## config.mk

```make
export PLATFORM = ihp-sg13g2
export DESIGN_NAME = lfsr_prbs_gen
export DESIGN_NICKNAME = d
export VERILOG_FILES = /design/src/rtl/lfsr_prbs_gen.sv
export SDC_FILE = /design/constraint.sdc
export NUM_CORES = 1
export LEC_CHECK = 0
export BUFFER_PORTS_ARGS = -buffer_cell sg13g2_buf_2
export CORE_UTILIZATION = 58
export CTS_CLUSTER_DIAMETER = 150
export DETAILED_ROUTE_END_ITERATION = 10
export GPL_TIMING_DRIVEN = 0
export PLACE_DENSITY_LB_ADDON = 0.25
export SLEW_MARGIN = 5
export SYNTH_ARGS = -nofsm -noshare
export SYNTH_HDL_FRONTEND = slang
export SYNTH_SLANG_ARGS = --single-unit
```

## constraint.sdc

```tcl
create_clock -name clk -period 2.2 [get_ports clk]
set_clock_uncertainty 0.05 [all_clocks]
set_input_delay 0.22 -clock clk [delete_from_list [all_inputs] [get_ports clk]]
set_output_delay 0.22 -clock clk [all_outputs]
set_load 0.01 [all_outputs]
```

## src/rtl/lfsr_prbs_gen.sv

```systemverilog
// Parametrised Fibonacci LFSR / PRBS generator with seed load, zero-lock guard,
// multi-shift advance and a wrap pulse on return to the start reference state.

module lfsr_step #(
    parameter int               NBITS = 16,
    parameter logic [NBITS-1:0] TAPS  = 16'hB400
) (
    input  logic [NBITS-1:0] s,
    output logic [NBITS-1:0] s_next,
    output logic             fb
);
    assign fb     = ^(s & TAPS);
    assign s_next = {s[NBITS-2:0], fb};
endmodule

module lfsr_prbs_gen #(
    parameter int               NBITS = 16,
    parameter logic [NBITS-1:0] TAPS  = 16'hB400,
    parameter int               STEPS = 1,
    parameter logic [NBITS-1:0] SEED  = 16'h0001
) (
    input  logic             clk,
    input  logic             rst,
    input  logic             we,
    input  logic [NBITS-1:0] data,
    input  logic             en,
    output logic [NBITS-1:0] q,
    output logic [STEPS-1:0] bit_out,
    output logic             valid,
    output logic             lockup,
    output logic             wrap
);
    // Start-of-sequence reference; wrap fires when an advance lands back on it.
    logic [NBITS-1:0]            ref_q;
    logic [STEPS:0][NBITS-1:0]   chain;
    logic [STEPS-1:0]            fb_vec;
    logic [NBITS-1:0]            adv;
    logic                        load_zero;

    assign chain[0]  = q;
    assign adv       = chain[STEPS];
    assign load_zero = (data == '0);

    // STEPS single shifts chained combinationally; stage k yields bit_out[k].
    for (genvar k = 0; k < STEPS; k++) begin : g_step
        lfsr_step #(
            .NBITS (NBITS),
            .TAPS  (TAPS)
        ) u_step (
            .s      (chain[k]),
            .s_next (chain[k+1]),
            .fb     (fb_vec[k])
        );
    end

    always_ff @(posedge clk or negedge rst) begin
        if (!rst) begin
            q       <= SEED;
            ref_q   <= SEED;
            bit_out <= '0;
            valid   <= 1'b0;
            lockup  <= 1'b0;
            wrap    <= 1'b0;
        end else begin
            valid  <= 1'b0;
            lockup <= 1'b0;
            wrap   <= 1'b0;
            if (we) begin
                // A zero load would lock the register; substitute SEED instead.
                if (load_zero) begin
                    q      <= SEED;
                    ref_q  <= SEED;
                    lockup <= 1'b1;
                end else begin
                    q      <= data;
                    ref_q  <= data;
                end
            end else if (en) begin
                q       <= adv;
                bit_out <= fb_vec;
                valid   <= 1'b1;
                wrap    <= (adv == ref_q);
            end
        end
    end
endmodule

```

==> results of run 1 <==
[Yosys cell counts (3+ instances only)]
cell type,instances,area share [%]
nor4_1,4,1.4
o21ai_1,32,9.3
inv_1,18,3.1
buf_2,3,0.87
xor2_1,8,3.7
nand4_1,3,1.0
nand2_1,16,3.7
buf_1,6,1.4
a21oi_1,15,4.4
dfrbpq_1,36,56
nor2b_1,15,4.4
nor4_2,3,2.1
xnor2_1,11,5.1
[registers in the layout, summed over array words and instances (netlist names)]
| register | count |
|---|---|
| valid | 1 |
| lockup | 1 |
| bit_out | 1 |
| wrap | 1 |
| ref_q | 16 |
| q | 16 |
[power groups by stage]
stage	sequential (mW)	clock [mW]	combinational, mW
after floorplan	0.993	0	0.109
after detailed placement	0.993	0	0.197
after CTS	0.984	0.311	0.199
final	0.984	0.305	0.199
after global placement	0.991	0	0.187
after global routing	0.989	0.339	0.218
[worst max-delay path, stage by stage]
cell	delay (ns)
buf_2	0.08
buf_2	0.10
buf_1	0.18
buf_2	0.15
buf_1	0.20
o21ai_1	0.13
[final cells by class]
| type | instances | area, um2 |
|---|---|---|
| inverters | 18 | 98.0 |
| repair buffers | 51 | 437 |
| flip-flops and latches | 36 | 1760 |
| plain buffers | 10 | 94.3 |
| multi-input cells | 112 | 1170 |
| fillers | 252 | 1530 |
| clock inverters | 4 | 21.8 |
| clock buffers | 9 | 131 |
[metrics by stage]
stage	total power [mW]	cells
after floorplan	1.10	176
after global placement	1.18	213
after detailed placement	1.19	227
after CTS	1.49	240
after global routing	1.55	240
final	1.49	240
[per-layer routing]
layer | GRT usage [%] | vias up
Metal1 | - | 736
Metal2 | 21.4 | 684
Metal3 | 11.7 | 61
Metal4 | 0.244 | 0
Metal5 | 0 | -
[cells in the final DEF, fill, tap and decap left out, drive strengths merged]
master	n
buf	70
dfrbpq	36
o21ai	32
inv	22
nand2	16
nor2b	16
a21oi	15
xnor2	11
xor2	8
nor4	7
nand4	3
mux2	2
nor2	1
nand3b	1
[worst max path at each step]
stage	slack (ns)	from	to
global route	1.14	we	q[2]
detailed placement	0.96	we	ref_q[12]
finish	1.18	we	ref_q[14]
global placement	1.16	data[8]	q[0]
floorplan	1.34	q[10]	wrap
CTS	1.19	we	ref_q[14]
[kinds of logic (layout without fill, tap and decap cells)]
group / count (synthesis) / after routing
xor+xnor: 19 / 19
compound gates: 47 / 47
mux: 2 / 2
buf+inv: 28 / 92
flops: 36 / 36
simple gates: 44 / 44
==> run summary, run 1 <==
The sequential share of power was 66.1%; the total of hold buffers inserted after clock tree synthesis was 0. The vertical die dimension is 108 um, and the number of standard cells after synthesis is 176. In this run, CTS created clock tree buffers numbering 9. The worst setup path is launched from an input pin. Hold timing on the final database bottoms out at a slack of 0.126 ns.

Setup violations remaining at the end of the flow were counted as 0. Upper clock frequency limit: 981 MHz. The end-of-flow core utilization came out at 70.8%. The total leakage power came out at 116 nW. The detailed router put a total of 3210 um of wire on Metal2.

The post-synthesis average cell area is 17.7 um2, and the synthesis-to-finish area growth is 18.9%. The netlist uses 19 different library cells. The number of instances on the worst hold path is 2, and the sequential element share of the synthesized area is 56.5%.

The routed design uses 358 um of Metal4 wire. The number of top-level pins was 40; the worst vdd rail ir drop was 3260 uV. The first detailed-routing pass ran for 4 iterations.

The width of the chip is 108 um. When the netlist entered floorplanning its net count stood at 196. Largest net degree at the start of global routing: 9. The clock tree root buffer cell is buf_4. After clock tree synthesis, the clock-pin slew on the worst setup and hold paths is 0.04 ns. The clock net in this run drives a total of 36 sinks. The HPWL reported at the end of detailed placement is 5040 um, and the switching part of the total power is 19.3%. Wire segments on Metal3 add up to 2850 um in the final route. Post-route antenna net violation count: 0. The all-layer global routing usage is 8.00%, and the routed length per instance is 26.7 um.

TritonCTS built the clock tree. For the number of antenna violations at the first check in global routing, the log shows 0. The top routing layer in use is Metal4. After detailed placement, the total cell area comes to 3560 um2. Once the clock tree was built, the setup fixing pass inserted 0 buffers. Net switching component of the power: 0.288 mW. For this design the ratio of total power to cell area is 401 nW/um2.

The CTS H-tree depth is 3. Setup slack on the worst reg-to-reg path comes out at 1.25 ns. The data required time of the critical path was 2.24 ns; the number of pins with negative max-slew slack in the final report was 0. Cell internal power was estimated by the tool at 1.20 mW.

During tapcell insertion the tool placed 0 well taps. The setup slack at placement is 0.963 ns, and the starting density of the core is 59.6%. Counting along the longest clock path gives a buffer depth of 2. During placement, the flow inserted port buffers numbering 37. After Yosys synthesis, XOR and XNOR cells account for 8.83% of the synthesized area.

The total of flip-flops plus latches after synthesis came out at 36. The tools report the synthesized cell area as 3120 um2. After detailed routing, the number of remaining DRC violations is 0. Kind of end point of the critical path: a register.

Max-fanout violation count: 0. Routed via count divided by cell count: 6.17. In this run, the number of DRC markers left after iteration 0 of detailed routing was 98. The vias after detailed routing came out at 1481. The finished cells cover 3710 um2. The die covers 11700 um2. The run finished with clean final reports.

For the pin with the worst max-slew slack, the measured transition is 0.234 ns. The share of total power dissipated in combinational logic is 13.3%. In this run the standard cell core region covers 5240 um2. The post-synthesis simple-gate area fraction is 13.7%, and the max-cap violation count is 0. The first global-routing pass estimated 10200 um of wire. The clock network burns 20.5% of the power.

In this run the critical register-to-register path is captured at wrap. The tightest min-delay check is of the in2reg type. The via count of the first global-routing pass is 1557.

The routability congestion estimate from global placement was 0.518. The worst hold path begins at we. After layout, the worst setup slack is 1.18 ns. Sum of routed wire length over all layers: 6410 um.

The share of layout cells above drive strength 1 came out at 22.9%. The commonest register cell after synthesis is dfrbpq_1. The yosys synthesis warning count is 1. Share of cell area taken by muxes after synthesis: 1.22%. Adding up every negative setup slack in the final design gives 0 ns. Along the worst path, the maximum fanout reaches 8.

After the last flow step, the layout net total stands at 258. In this run, post-CTS repair resized a total of 0 instances. After floorplanning, the core was divided into 19 placement rows. The path with the worst hold slack has its endpoint at valid.

The final hold violation count came out at 0. The final global-route overflow total is 0, and the data arrival at the endpoint of the critical path is 1.06 ns. The post-synthesis compound-gate area fraction was 13.7%.

The launch instance of the worst register-to-register path was q[12]. Setup repair after global routing left no endpoint under its margin. For the tightest slew margin relative to the limit, the log shows 90.7%. Clock period minus final worst setup slack: 1.02 ns. The repair_antennas step left the layout with diodes totalling 0. The critical path is of the in2reg type.

Worst reg-to-reg path cell count: 4. Clock latency on the worst-skew pair, taken at its later pin, is 0.22 ns. The share of the clock period used by the worst path works out to 46.3%.

The combinational family with the most area after synthesis is compound AO/OA/AOI/OAI gates.
No activity file was read; power rests on OpenSTA's default activity.
==> run 2: changes to the inputs <==
--- a/config.mk
+++ b/config.mk
@@ -6,7 +6,7 @@
 export NUM_CORES = 1
 export LEC_CHECK = 0
 export BUFFER_PORTS_ARGS = -buffer_cell sg13g2_buf_2
-export CORE_UTILIZATION = 58
+export CORE_UTILIZATION = 49
 export CTS_CLUSTER_DIAMETER = 150
 export DETAILED_ROUTE_END_ITERATION = 10
 export GPL_TIMING_DRIVEN = 0
==> constraint.sdc (replaced) <==
create_clock -name clk -period 0.9 [get_ports clk]
set_clock_uncertainty 0.05 [all_clocks]
set_input_delay 0.09 -clock clk [delete_from_list [all_inputs] [get_ports clk]]
set_output_delay 0.09 -clock clk [all_outputs]
set_load 0.01 [all_outputs]
==> run 2 against run 1 <==
Routed wire length grew 8.4%. Combinational power grew to 2.6 times the previous value. Highest routed layer unchanged. Utilization shrank 5.5 points. Worst setup slack lost 1.2 ns. Register-to-register slack lost 1.2 ns. Final cell count grew 5.4%. Worst hold slack lost 0.12 ns. Sequential share of layout area shrank 2.0 points. Largest power group unchanged.
==> run summary, run 2 (synthesis gave the netlist of run 1 again) <==
Setup repair after global routing could not meet its margin everywhere. Via count of the first global-routing pass: 1581. Tracing the worst setup path back leads to its startpoint at q[10]. Routability congestion estimate from global placement: 0.510.

Summed over all cells, the static leakage comes to 157 nW. Across the placement rows, the number of tap cells is 0. Final hold slack: 0.00951 ns. The clock network burns 20.6% of the power. The deepest clock path buffer count was 2. Vertical die dimension: 115 um. After detailed routing, the average wire length per cell comes to 27.5 um. Data arrival at the endpoint of the critical path: 0.93 ns. The run finished with clean final reports. The share of the clock period used by the worst path was 99.0%.

The max-fanout violation count is 0. The starting density of the core was 52.2%; the worst-path maximum fanout was 5. The upper clock frequency limit was 1120 MHz; the number of top-level pins was 40. After legalization and detailed placement, the total HPWL measured 5470 um. The share of layout cells above drive strength 1 was 25.7%; the transition time of the tightest slew-check pin was 0.243 ns. The sequential share of power was 65.2%; the antenna diode count was 0.

The clock tree root buffer cell was buf_4. Counting the buffers created by CTS gives 9. For this run, design rule violations remaining after detail routing come to 0.

In this design, the critical path's most frequently occurring cell is xnor2_1. Most common cell after layout, fill and taps aside: buf_2. In the final layout, the registers with the most flip-flops are q: 16 flops, ref_q: 16 flops. At the end of the flow, the number of nets in the layout was 271. At the worst endpoint, the required time is 0.93 ns. The width of the chip came out at 115 um. Wire segments on Metal4 add up to 405 um in the final route. For the final global-route overflow total, the log shows 0.

For the floorplan die area, the log shows 13200 um2. Worst hold path class: in2reg. The signal on the critical path passes through xor2_1 > xnor2_1 > xnor2_1 > nor4_2. For the all-layer global routing usage, the log shows 7.71%. Net switching is 19.7% of the power. The tools report the global-route wire length before repair as 10800 um. The number of antenna violations at the first check in global routing came out at 0.

Number of DRC markers after the initial detailed-route iteration: 92. The critical path's slowest cell was dfrbpq_2. The design internal power came out at 2.98 mW.

STA classifies the critical path endpoint as a register. After floorplanning, the core was divided into 20 placement rows. Combinational cells account for 14.2% of the total power. After detailed routing, the total wire length is 6950 um. Detailed routing inserted a total of 1515 vias. Summed over all nets, the switching power comes to 0.732 mW. TritonCTS built the clock tree.

The post-route antenna net violation count is 0, and the final hold violation count is 0. The count of buffers inserted at the top-level ports works out to 37. STA classifies the critical path startpoint as a register. The setup violation total in the final timing report is 0, and the routed via count divided by cell count is 5.99. The number of pins with negative max-slew slack in the final report is 0.

For this block, wires on Metal2 add up to 3700 um. On the worst path, the slowest cell contributes a delay of 0.21 ns. VDD sags by at most 8660 uV. In this run the most critical hold path is launched from data[2]. The floorplan step defined a core boundary enclosing 5990 um2.

The first detailed-routing pass took 4 iterations. The worst pin sits at a relative slew slack of 90.3%. The sum of Metal3 wire segment lengths after detailed routing is 2840 um, and the sink count of the clock tree is 36. The synthesis-to-finish area growth came out at 25.4%. Subtracting the final worst setup slack from the clock period gives 0.891 ns.

The max-cap violation count was 0; the clock-pin transition on the worst setup and hold timing paths was 0.04 ns. For this design the ratio of total power to cell area is 948 nW/um2. Leaving out fill and tap cells, the most frequent cells in the layout are buf_2 (41), o21ai_1 (32), dfrbpq_1 (27). Entering global routing, the biggest net connects 9 pins. The worst register-to-register path begins at q[10].

At the later pin of the worst-skew pair, clock insertion delay measures 0.23 ns. The H-tree was split into 3 levels. The end-of-flow core utilization was 65.4%. The critical path is of the reg2reg type.
==> run 2: changes by cell type in the layout (fill, tap and decap cells not counted), sizes merged <==
cell         before  now
dlygate4sd3       0   10
buf              70   73
==> run 2: metal layers <==
metal / vias to the layer above / track usage, % / part of all wire (%)
Metal1: 762 / - / -
Metal2: 692 / 19.7 / 53
Metal3: 61 / 11.7 / 41
Metal4: 0 / 0.403 / 5.8
Metal5: - / 0 / 0
==> run 2: final cells by class <==
class / instances / area, um2
Timing Repair Buffer: 64 / 624
Buffer: 10 / 94.3
Clock inverter: 4 / 21.8
Clock buffer: 9 / 131
Inverter: 18 / 98.0
Sequential cell: 36 / 1780
Multi-Input combinational cell: 112 / 1170
Fill cell: 289 / 2070
==> run 2: power groups by stage <==
stage,combinational (mW),clock [mW],sequential [mW]
2_1_floorplan,0.266,0,2.43
3_3_place_gp,0.461,0,2.42
3_5_place_dp,0.487,0,2.43
4_1_cts,0.511,0.771,2.42
5_1_grt,0.577,0.842,2.43
6_report,0.527,0.765,2.42
==> run 2: stage by stage <==
step | total power, mW | setup TNS (ns) | setup slack, ns | std cells | cell area [um2]
final | 3.71 | 0 | 0.00916 | 253 | 3920
after global routing | 3.85 | -0.0641 | -0.0448 | 253 | 3920
after CTS | 3.70 | 0 | 0.00161 | 247 | 3830
after detailed placement | 2.92 | -2.33 | -0.197 | 227 | 3560
after global placement | 2.88 | -0.0840 | -0.0359 | 213 | 3460
after floorplan | 2.69 | 0 | 0.0396 | 176 | 3120
==> run 2: worst paths after layout <==
path	to	slack, ns	depth (start not counted)
worst max-delay path	wrap	0.009	4
worst min-delay path	ref_q[2]	0.01	3
worst max register to register	wrap	0.009	4
worst min register to register	ref_q[4]	0.26	2
max in group asynchronous	ref_q[8]	0.16	4
min in group asynchronous	wrap	0.12	2
==> run 2: critical path, delay by kind of cell, from the launching register on <==
| kind | cells | cell delay [ns] |
|---|---|---|
| flip-flops | 1 | 0.21 |
| XOR/XNOR | 3 | 0.41 |
| AND/OR/NAND/NOR | 1 | 0.09 |
==> run 2: timing repair <==
action / 4_1_cts / 5_1_grt
hold endpoints to repair: 7 / 5
endpoints found under the setup margin: 2 / 9
setup buffers: 1 / 2
pin swaps: 5 / 8
hold buffers: 6 / 4
resized for setup: 7 / 3
